File: src/rtl/ddc_ctrl_pkg.sv
// Shared types and helpers for the downconverter NCO tuning controller.
// Holds the controller state encoding and the phase-step calculation.
package ddc_ctrl_pkg;

    localparam int PHASE_W = 32;

    typedef enum logic [2:0] {
        IDLE,
        SETTLE,
        RUN,
        APPLY,
        WAIT_WRAP
    } state_t;

    function automatic logic [PHASE_W-1:0] calc_phase_step(input real fs, input real f);
        return PHASE_W'(int'(f * (2.0 ** 32) / fs));
    endfunction

endpackage

File: src/rtl/nco_phase_acc.sv
// 32-bit NCO phase accumulator with clear, hold and carry-out.
// Clear has priority over accumulate; the carry flag is only valid while accumulating.
module nco_phase_acc
    import ddc_ctrl_pkg::*;
(
    input  logic               clk,
    input  logic               reset,
    input  logic               i_clr,
    input  logic               i_acc,
    input  logic [PHASE_W-1:0] i_step,
    output logic [PHASE_W-1:0] o_phase,
    output logic               o_carry
);

    logic [PHASE_W-1:0] r_phase;
    logic [PHASE_W:0]   w_sum;

    assign w_sum   = {1'b0, r_phase} + {1'b0, i_step};
    assign o_carry = i_acc && w_sum[PHASE_W];
    assign o_phase = r_phase;

    always_ff @(posedge clk) begin
        if (reset || i_clr) begin
            r_phase <= '0;
        end else if (i_acc) begin
            r_phase <= w_sum[PHASE_W-1:0];
        end
    end

endmodule

File: src/rtl/ddc_tune_ctrl.sv
// NCO tuning controller: owns the phase step, sequences retunes and
// blanks downstream valid while the mixer settles.
module ddc_tune_ctrl
    import ddc_ctrl_pkg::*;
#(
    parameter real              FS            = 800.0e6,
    parameter real              F_SYM         = 10.0e6,
    parameter logic [PHASE_W-1:0] DEFAULT_STEP = calc_phase_step(FS, 0.25 * F_SYM),
    parameter int               SETTLE_CYCLES = 4
) (
    input  logic               clk,
    input  logic               reset,
    input  logic               en,
    input  logic               cfg_valid,
    output logic               cfg_ready,
    input  logic [PHASE_W-1:0] cfg_step,
    input  logic               cfg_sync,
    output logic [PHASE_W-1:0] nco_phase,
    output logic               nco_clr,
    output logic               out_valid,
    output logic               tuned,
    output logic [PHASE_W-1:0] step_active
);

    localparam logic [7:0] SETTLE_INIT = 8'(SETTLE_CYCLES);

    state_t             r_state;
    state_t             w_nxt;
    logic [PHASE_W-1:0] r_step;
    logic [PHASE_W-1:0] w_step_nxt;
    logic [PHASE_W-1:0] r_pend;
    logic [PHASE_W-1:0] w_pend_nxt;
    logic [7:0]         r_cnt;
    logic [7:0]         w_cnt_nxt;
    logic               r_clr;
    logic               r_out_valid;
    logic               r_tuned;
    logic               w_xfer;
    logic               w_enter;
    logic               w_acc_clr;
    logic               w_acc_en;
    logic               w_carry;

    assign cfg_ready   = (r_state == IDLE) || (r_state == RUN);
    assign w_xfer      = cfg_valid && cfg_ready;
    assign nco_clr     = r_clr;
    assign out_valid   = r_out_valid;
    assign tuned       = r_tuned;
    assign step_active = r_step;

    nco_phase_acc u_acc (
        .clk     (clk),
        .reset   (reset),
        .i_clr   (w_acc_clr),
        .i_acc   (w_acc_en),
        .i_step  (r_step),
        .o_phase (nco_phase),
        .o_carry (w_carry)
    );

    always_comb begin
        w_nxt      = r_state;
        w_step_nxt = r_step;
        w_pend_nxt = r_pend;
        w_cnt_nxt  = r_cnt;
        w_enter    = 1'b0;
        w_acc_clr  = 1'b0;
        w_acc_en   = 1'b0;
        unique case (r_state)
            IDLE: begin
                w_acc_clr = 1'b1;
                if (w_xfer) w_step_nxt = cfg_step;
                if (en) w_enter = 1'b1;
            end
            SETTLE: begin
                w_acc_en  = 1'b1;
                w_cnt_nxt = r_cnt - 8'd1;
                if (r_cnt == 8'd1) w_nxt = RUN;
            end
            RUN: begin
                w_acc_en = 1'b1;
                if (w_xfer) begin
                    if (!en) begin
                        w_step_nxt = cfg_step;
                    end else begin
                        w_pend_nxt = cfg_step;
                        // A zero step never wraps, so a sync retune would hang
                        w_nxt = (cfg_sync && r_step != '0) ? WAIT_WRAP : APPLY;
                    end
                end
            end
            APPLY: begin
                w_acc_clr  = 1'b1;
                w_step_nxt = r_pend;
                w_enter    = 1'b1;
            end
            WAIT_WRAP: begin
                w_acc_en = 1'b1;
                if (w_carry) begin
                    w_step_nxt = r_pend;
                    w_enter    = 1'b1;
                end
            end
            default: w_nxt = IDLE;
        endcase
        if (w_enter) begin
            if (SETTLE_CYCLES == 0) begin
                w_nxt = RUN;
            end else begin
                w_nxt     = SETTLE;
                w_cnt_nxt = SETTLE_INIT;
            end
        end
        if (!en && r_state != IDLE) begin
            w_nxt      = IDLE;
            w_acc_clr  = 1'b1;
            w_acc_en   = 1'b0;
            w_pend_nxt = '0;
            w_cnt_nxt  = '0;
            if (!(r_state == RUN && w_xfer)) w_step_nxt = r_step;
        end
    end

    always_ff @(posedge clk) begin
        if (reset) begin
            r_state     <= IDLE;
            r_step      <= DEFAULT_STEP;
            r_pend      <= '0;
            r_cnt       <= '0;
            r_clr       <= 1'b0;
            r_out_valid <= 1'b0;
            r_tuned     <= 1'b0;
        end else begin
            r_state     <= w_nxt;
            r_step      <= w_step_nxt;
            r_pend      <= w_pend_nxt;
            r_cnt       <= w_cnt_nxt;
            r_clr       <= (w_nxt == APPLY);
            r_out_valid <= (w_nxt == RUN) || (w_nxt == WAIT_WRAP);
            r_tuned     <= (w_nxt == RUN);
        end
    end

endmodule

File: config.mk
export PLATFORM = ihp-sg13g2
export DESIGN_NAME = ddc_tune_ctrl
export DESIGN_NICKNAME = d
export VERILOG_FILES = /design/src/rtl/ddc_ctrl_pkg.sv /design/src/rtl/nco_phase_acc.sv /design/src/rtl/ddc_tune_ctrl.sv
export SDC_FILE = /design/constraint.sdc
export NUM_CORES = 1
export LEC_CHECK = 0
export ABC_AREA = 1
export BUFFER_PORTS_ARGS = -buffer_cell sg13g2_buf_2
export CORE_MARGIN = 20
export CORE_UTILIZATION = 53
export CTS_CLUSTER_SIZE = 7
export DETAILED_ROUTE_END_ITERATION = 8
export HOLD_SLACK_MARGIN = 0.03
export PLACE_DENSITY = 0.79
export SETUP_SLACK_MARGIN = 0.15
export SLEW_MARGIN = 20
export SYNTH_ARGS = -nofsm -noshare
export SYNTH_HDL_FRONTEND = slang
export SYNTH_SLANG_ARGS = --single-unit
File: constraint.sdc
create_clock -name clk -period 2.2 [get_ports clk]
set_input_delay 0.44 -clock clk [delete_from_list [all_inputs] [get_ports clk]]
set_output_delay 0.44 -clock clk [all_outputs]
set_load 0.005 [all_outputs]
==> results.md, run 1 <==
* CTS tree: done
* Wire length on Metal4 at 1802 µm
* Critical Path AT at 2.87 ns
* Fin. Hold Viols at 0
* Routed Antenna Nets at 0
* Tap Cells at 0
* Largest net degree at the start of global routing at 17
* Vias in the first global route at 7000
* Hold path start: r_pend[25]
* Mean Syn Cell Area at 14.21 µm²
* Drc violations at 0
* Nets@finish at 1352
* GRT Util Overall at 0.1063
* Critical Path End Type: register
* F_max at 371.0 MHz
* Final WS setup at -0.4951 ns
* Initial antenna violation count at 0
* Avg WL per Cell at 22.03 µm
* Clock latency on the worst-skew pair at 0.31 ns
* Tot Pwr at 5.398 mW
* Register-to-register setup slack at -0.50 ns
* First-pass GRT wire length at 44720 µm
* Period utilization at 1.225
* Vias at 7090
* Core footprint at 22360 µm²
* Simple-gate share of the synthesized area at 0.2828
* TritonCTS Buffers at 17
* Clock Sinks at 110
* Max Cap Viol at 0
* DRT iter0 DRCs at 437
* Post-synthesis xor/xnor area fraction at 0.03321
* Failing checks: fanout limit, setup timing
* CTS H-tree depth at 4
* GRT overflow at 0
* VDD IR max at 6.135 mV
* Post-CTS Hold Fix Bufs at 0
* Sequential element share of the synthesized area at 0.4404
* Synth Flop Type: dfrbpq_1
* ANT cells at 0
* Slew headroom at 0.8745
* Port bufs at 104
* Routed wl Metal3 at 12410 µm
* Crit Path Class: register to register
* # setup viols final at 57
* Worst R2R Start: step_active[5]
* CP peak stage delay at 0.22 ns
* Yosys reg bits at 110
* Startpoint types: register
* Clk slew on worst S/H paths at 0.03 ns
* Vias per cell at 5.339
* Routability cong. at 0.5202
* Pwr Density at 323.4 nW/µm²
* Die H at 191.9 µm
* Netlist cell types at 31
* Mux contribution to synthesized area at 0
* Area growth syn-to-layout at 36.39%
* Layout fillers at 976
* Final WL at 29250 µm
* Fraction of layout cells with a size suffix above 1 at 0.2380
* Die Span X at 191.9 µm
* Final HPWL DP at 20240 µm
* Largest family of logic cells by synthesized area: simple AND/OR/NAND/NOR gates
* Clk root buf: buf_8
* Crit-path slowest cell: dfrbpq_1
* Metal2 WL at 15020 µm
* Final Critical Period at 2.695 ns
* Worst min path class: register to register
* Starting Density at 0.5472
* Synth Cell Area at 12240 µm²
* Layout Cells excl Fill at 1328
* DIE AREA at 36840 µm²
* Cells after Synth at 861
* Status: complete, but fails checks
* Synth warnings at 1
* WP data required at 2.38 ns
* Hold Path Cell Cnt at 2
* RSZ-0062 raised after global routing: true
* Worst-margin pin slew at 0.3147 ns
* Slew Limit Fails at 0
* Max-fanout violation count at 1
* R2R cell count at 33
* Row cnt at 39
* First-pass iteration count of the detailed router at 4
* Crit path top cell by count: buf_1
* Reg-to-Reg End: u_acc.o_phase[8]
* Core Util, Final at 0.7463
* Post-Place Cells at 1173
* Hold_ws at 0.2898 ns
* Layout Skew at 0.01315 ns
* IO Pins at 105
* Complex-gate fraction of the synthesized area at 0.1499
* WHS Endpoint: r_pend[25]
* Crit-path max FO at 4
* CTS max path bufs at 2
* Leakage at 479.1 nW
[report_power, final]
group / internal (mW) / switching (mW)
Sequential: 2.80 / 0.0752
Combinational: 0.342 / 0.427
Clock: 1.16 / 0.590
Total: 4.31 / 1.09
[flip-flops by register name, summed over array words and instances (netlist names)]
register / cells
r_pend: 32
step_active: 32
u_acc.o_phase: 32
r_state: 3
nco_clr: 1
out_valid: 1
r_cnt: 8
tuned: 1
[cells in the mapped netlist (9+ instances only)]
cell type / count / share of area
a21oi_1: 123 / 0.091
dfrbpq_1: 110 / 0.44
inv_1: 102 / 0.045
nand2_1: 93 / 0.055
nor2_1: 82 / 0.049
o21ai_1: 73 / 0.054
nand2_2: 68 / 0.060
buf_1: 32 / 0.019
nor2_2: 27 / 0.024
xor2_1: 25 / 0.030
nand3_1: 24 / 0.018
nand2b_1: 20 / 0.015
nor3_2: 18 / 0.024
or2_1: 10 / 0.0074
nor4_1: 9 / 0.0080
[through the flow]
stage	setup TNS, ns	cell area [µm²]	worst slack [ns]
final	-20.42	16690	-0.4951
after global routing	-31.96	16690	-0.6796
after CTS	-8.653	16470	-0.1850
after detailed placement	-8.863	14640	-0.2179
after global placement	-4.622	14640	-0.1283
after floorplan	-2.105	13060	-0.07311
[kinds of logic after synthesis]
| group | Yosys count |
|---|---|
| other | 1 |
| AOI/OAI and AO/OA | 200 |
| DFF | 110 |
| buffers and inverters | 145 |
| xor gates and xnor gates | 28 |
| and+or+nand+nor | 377 |
[cell usage in the layout (no fill, tap or decap), types with 2 or more instances in the layout]
master / Yosys / final
buf_1: 32 / 234
buf_2: 0 / 132
a21oi_1: 123 / 115
tiehi: 1 / 110
dfrbpq_1: 110 / 106
inv_1: 102 / 102
nand2_1: 93 / 90
nor2_1: 82 / 73
o21ai_1: 73 / 73
nand2_2: 68 / 71
nor2_2: 27 / 36
xor2_1: 25 / 25
nand3_1: 24 / 24
buf_16: 6 / 22
nand2b_1: 20 / 20
nor3_2: 18 / 19
or2_1: 10 / 10
a21oi_2: 1 / 9
nor4_1: 9 / 9
buf_8: 1 / 7
nor2b_2: 2 / 6
nor3_1: 7 / 6
inv_2: 3 / 5
nand2b_2: 4 / 4
nor2b_1: 8 / 4
dfrbpq_2: 0 / 4
xnor2_1: 3 / 3
nand4_1: 3 / 3
a221oi_1: 2 / 2
[worst max-delay path by stage]
stage                           startpoint  slack (ns)           endpoint
after global placement      step_active[5]       -0.13     step_active[3]
final                       step_active[5]       -0.50   u_acc.o_phase[8]
after detailed placement  u_acc.o_phase[1]       -0.22           r_cnt[6]
after global routing        step_active[5]       -0.68   u_acc.o_phase[8]
after CTS                 u_acc.o_phase[1]       -0.19  u_acc.o_phase[31]
after floorplan             step_active[0]       -0.07    step_active[20]
[metal layers]
metal | GRT usage | share of wire | vias up
Metal5 | 0 | 0.00068 | -
Metal1 | - | - | 3664
Metal4 | 0.003790 | 0.062 | 2
Metal3 | 0.1599 | 0.42 | 273
Metal2 | 0.2751 | 0.51 | 3151
[critical path: cells and delay by family, from the launching register on]
family,cells,cell delay [ns]
XOR/XNOR,1,0.10
flip-flops,1,0.22
AO/OA/AOI/OAI,1,0.09
buffers and inverters,24,1.54
AND/OR/NAND/NOR,7,0.62
[layout make-up]
type | instances | area [µm²] | share of cell area
tie cells | 110 | 798.3 | 0.04784
clock inverters | 2 | 10.89 | 0.0006523
multi-input cells | 605 | 5810 | 0.3481
repair buffers | 365 | 3215 | 0.1927
flip-flops and latches | 110 | 5396 | 0.3233
inverters | 106 | 615.1 | 0.03686
clock buffers | 30 | 843.7 | 0.05055
[repair_timing]
action / in CTS / in global routing
setup endpoints to repair: 51 / 61
gates resized for setup: 16 / 39
pin swaps: 3 / 1
setup buffers: 113 / 10
No activity file was read; power rests on OpenSTA's default activity.
==> run 2: changes to the inputs <==
--- a/config.mk
+++ b/config.mk
@@ -7,14 +7,17 @@
 export LEC_CHECK = 0
 export ABC_AREA = 1
 export BUFFER_PORTS_ARGS = -buffer_cell sg13g2_buf_2
+export CELL_PAD_IN_SITES_DETAIL_PLACEMENT = 1
+export CELL_PAD_IN_SITES_GLOBAL_PLACEMENT = 1
 export CORE_MARGIN = 20
-export CORE_UTILIZATION = 53
+export CORE_UTILIZATION = 40
 export CTS_CLUSTER_SIZE = 7
 export DETAILED_ROUTE_END_ITERATION = 8
 export HOLD_SLACK_MARGIN = 0.03
-export PLACE_DENSITY = 0.79
+export PLACE_DENSITY_LB_ADDON = 0.1
 export SETUP_SLACK_MARGIN = 0.15
 export SLEW_MARGIN = 20
 export SYNTH_ARGS = -nofsm -noshare
 export SYNTH_HDL_FRONTEND = slang
+export SYNTH_HIERARCHICAL = 1
 export SYNTH_SLANG_ARGS = --single-unit
==> run 2 against run 1 <==
Against the previous run:
- the flow still finishes with violations (fanout limit, setup timing)
- first-iteration DRC count shrank 34%
- register-to-register slack lost 0.38 ns
- clock-buffer cell count is the same
- total power shrank 0.34%
- clock power is essentially flat
- hold slack is essentially flat
- global-route usage shrank 1.6 points
- cell area grew 2.7%
- critical path type unchanged
- critical endpoint is now u_acc/o_phase[16]
- largest cell class unchanged
==> results.md, run 2 <==
* Leakage at 670.8 nW
* Routed wl Metal3 at 13700 µm
* Complex-gate fraction of the synthesized area at 0.1695
* Startpoint types: register
* Post-synthesis xor/xnor area fraction at 0.04172
* F_max at 325.2 MHz
* WHS Endpoint: r_pend[7]
* Largest net degree at the start of global routing at 17
* Final WS setup at -0.8749 ns
* Vias per cell at 5.222
* Wire length on Metal4 at 1176 µm
* CTS tree: done
* Clk slew on worst S/H paths at 0.03 ns
* Avg WL per Cell at 24.57 µm
* Period utilization at 1.398
* Worst R2R Start: u_acc/o_phase[1]
* CP peak stage delay at 0.19 ns
* Yosys top cell by area: dfrbpq_1
* Critical Path AT at 3.25 ns
* GRT Util Overall at 0.09025
* Vias at 6987
* Crit-path max FO at 3
* WP data required at 2.38 ns
* GRT overflow at 0
* Layout Skew at 0.005460 ns
* Slew Limit Fails at 0
* Yosys reg bits at 110
* Final Critical Period at 3.075 ns
* Crit-path slowest cell: dfrbpq_2
* Failing checks: fanout limit, setup timing
* VDD IR max at 8.960 mV
* Placed cell areas at 14700 µm²
* Nets@finish at 1362
* Register-to-register setup slack at -0.87 ns
* # setup viols final at 58
* Vias in the first global route at 7216
* Worst-margin pin slew at 0.4881 ns
* Hold Path Cell Cnt at 2
* Fin area at 17140 µm²
* Max Cap Viol at 0
* Core footprint at 28500 µm²
* WP buf/inv at 23
* CTS max path bufs at 2
* Clk root buf: buf_8
* Port bufs at 104
* Synth warnings at 4
* Clock Sinks at 110
* Commonest cells after routing, fill and taps aside: 217 x buf_1, 133 x buf_2, 110 x tiehi, 108 x a21oi_1, 103 x dfrbpq_1
* DRT iter0 DRCs at 287
* Routability cong. at 0.5150
* Starting Density at 0.4151
* Fin. Hold Viols at 0
* Top cells by count, synth: 132 x a21oi_1, 121 x nor2_1, 120 x nand2_1
* Row cnt at 44
* Crit Path Class: register to register
* Pwr Density at 313.8 nW/µm²
* Hold path start: r_pend[7]
* Fraction of layout cells with a size suffix above 1 at 0.2578
* R2R cell count at 41
* Die H at 212.0 µm
* Top-count cell post-synth: a21oi_1
* DIE AREA at 44930 µm²
* Area growth syn-to-layout at 44.92%
* Mean Syn Cell Area at 13.60 µm²
* CTS H-tree depth at 4
* Drc violations at 0
* Final HPWL DP at 22300 µm
* Synth Cell Area at 11830 µm²
* First-pass GRT wire length at 47140 µm
* Synth Flop Type: dfrbpq_1
* First-pass iteration count of the detailed router at 5
* Slew headroom at 0.8053
* Critical Path End Type: register
* Commonest non-fill, non-tap cell in the layout: buf_1
* Routed Antenna Nets at 0
* Crit path top cell by count: nand2_2
* Max-fanout violation count at 1
* Yosys top cell area share at 0.4555
* Setup TNS at -35.64 ns
* Simple-gate share of the synthesized area at 0.2578
* ANT cells at 0
* Die Span X at 212.0 µm
* IO Pins at 105
* Cells after Synth at 870
* RSZ-0062 raised after global routing: true
* Netlist cell types at 29
* Top delay family on crit path: buffers and inverters
* Mux contribution to synthesized area at 0
* Tap Cells at 0
* TritonCTS Buffers at 17
* Reg-to-Reg End: u_acc/o_phase[16]
* Worst min path class: register to register
* Final WL at 32870 µm
* Synth top area cells: dfrbpq_1 46%, a21oi_1 10%, nor2_1 7.4%, nand2_1 7.4%, o21ai_1 6.4%
* Initial antenna violation count at 0
* Metal2 WL at 18000 µm
* Status: complete, but fails checks
* Clock latency on the worst-skew pair at 0.30 ns
* Largest family of logic cells by synthesized area: simple AND/OR/NAND/NOR gates
* Sequential element share of the synthesized area at 0.4555
[run 2: cell families after synthesis]
kind of cell | after synthesis
xor+xnor | 34
compound gates | 219
simple gates | 368
buf+inv | 137
flops | 110
other cells | 2
[run 2: worst max-delay path by stage]
stage                startpoint                end  slack (ns)  cells past startpoint
2_1_floorplan    step_active[0]    step_active[15]       -0.29                     40
6_report       u_acc/o_phase[1]  u_acc/o_phase[16]       -0.87                     41
3_5_place_dp   u_acc/o_phase[0]     step_active[0]       -0.61                     39
3_3_place_gp   u_acc/o_phase[0]     step_active[5]       -0.42                     40
5_1_grt        u_acc/o_phase[1]  u_acc/o_phase[16]       -1.05                     41
4_1_cts          step_active[0]    step_active[20]       -0.52                     40
[run 2: metal layers]
layer	up-vias	part of all wire	track usage
Metal2	3151	0.55	0.2277
Metal1	3678	-	-
Metal5	-	0	0
Metal3	158	0.42	0.1403
Metal4	0	0.036	0.003158
[run 2: power breakdown]
group / switching, mW / internal [mW]
Combinational: 0.405 / 0.362
Sequential: 0.0575 / 2.78
Clock: 0.612 / 1.16
[run 2: layout make-up]
class,count,area [µm²]
Timing Repair Buffer,365,3587
Tie cell,110,798.3
Sequential cell,110,5401
Inverter,100,587.9
Clock buffer,30,843.7
Clock inverter,2,10.89
Fill cell,2056,11360
Multi-Input combinational cell,621,5915
[run 2: metrics by stage]
| stage | hold WS [ns] | cells | setup slack (ns) | total power [mW] | utilization |
|---|---|---|---|---|---|
| finish | 0.2898 | 1338 | -0.8749 | 5.379 | 0.6015 |
| global placement | 0.2761 | 1221 | -0.4207 | 3.420 | 0.5157 |
| detailed placement | 0.2828 | 1221 | -0.6136 | 3.436 | 0.5157 |
| floorplan | 0.2662 | 978 | -0.2854 | 3.202 | - |
| global route | 0.2682 | 1338 | -1.053 | 5.568 | 0.6015 |
| CTS | 0.2649 | 1322 | -0.5243 | 5.241 | 0.5679 |
[run 2: worst register-to-register path, delay by kind of cell (launching register included)]
kind                      cells  stage delay [ns]
DFF                           1             0.19
and+or+nand+nor              15             0.86
buffers and inverters        23             1.65
AOI/OAI and AO/OA             2             0.17
xor gates and xnor gates      1             0.10
[run 2: what timing repair did]
action                                  CTS  global route
endpoints found under the setup margin   52            62
pin swaps                                14            26
setup buffers                            69            16
resized for setup                        25           130
endpoints found under the hold margin     0             0
hold buffers                              0             0
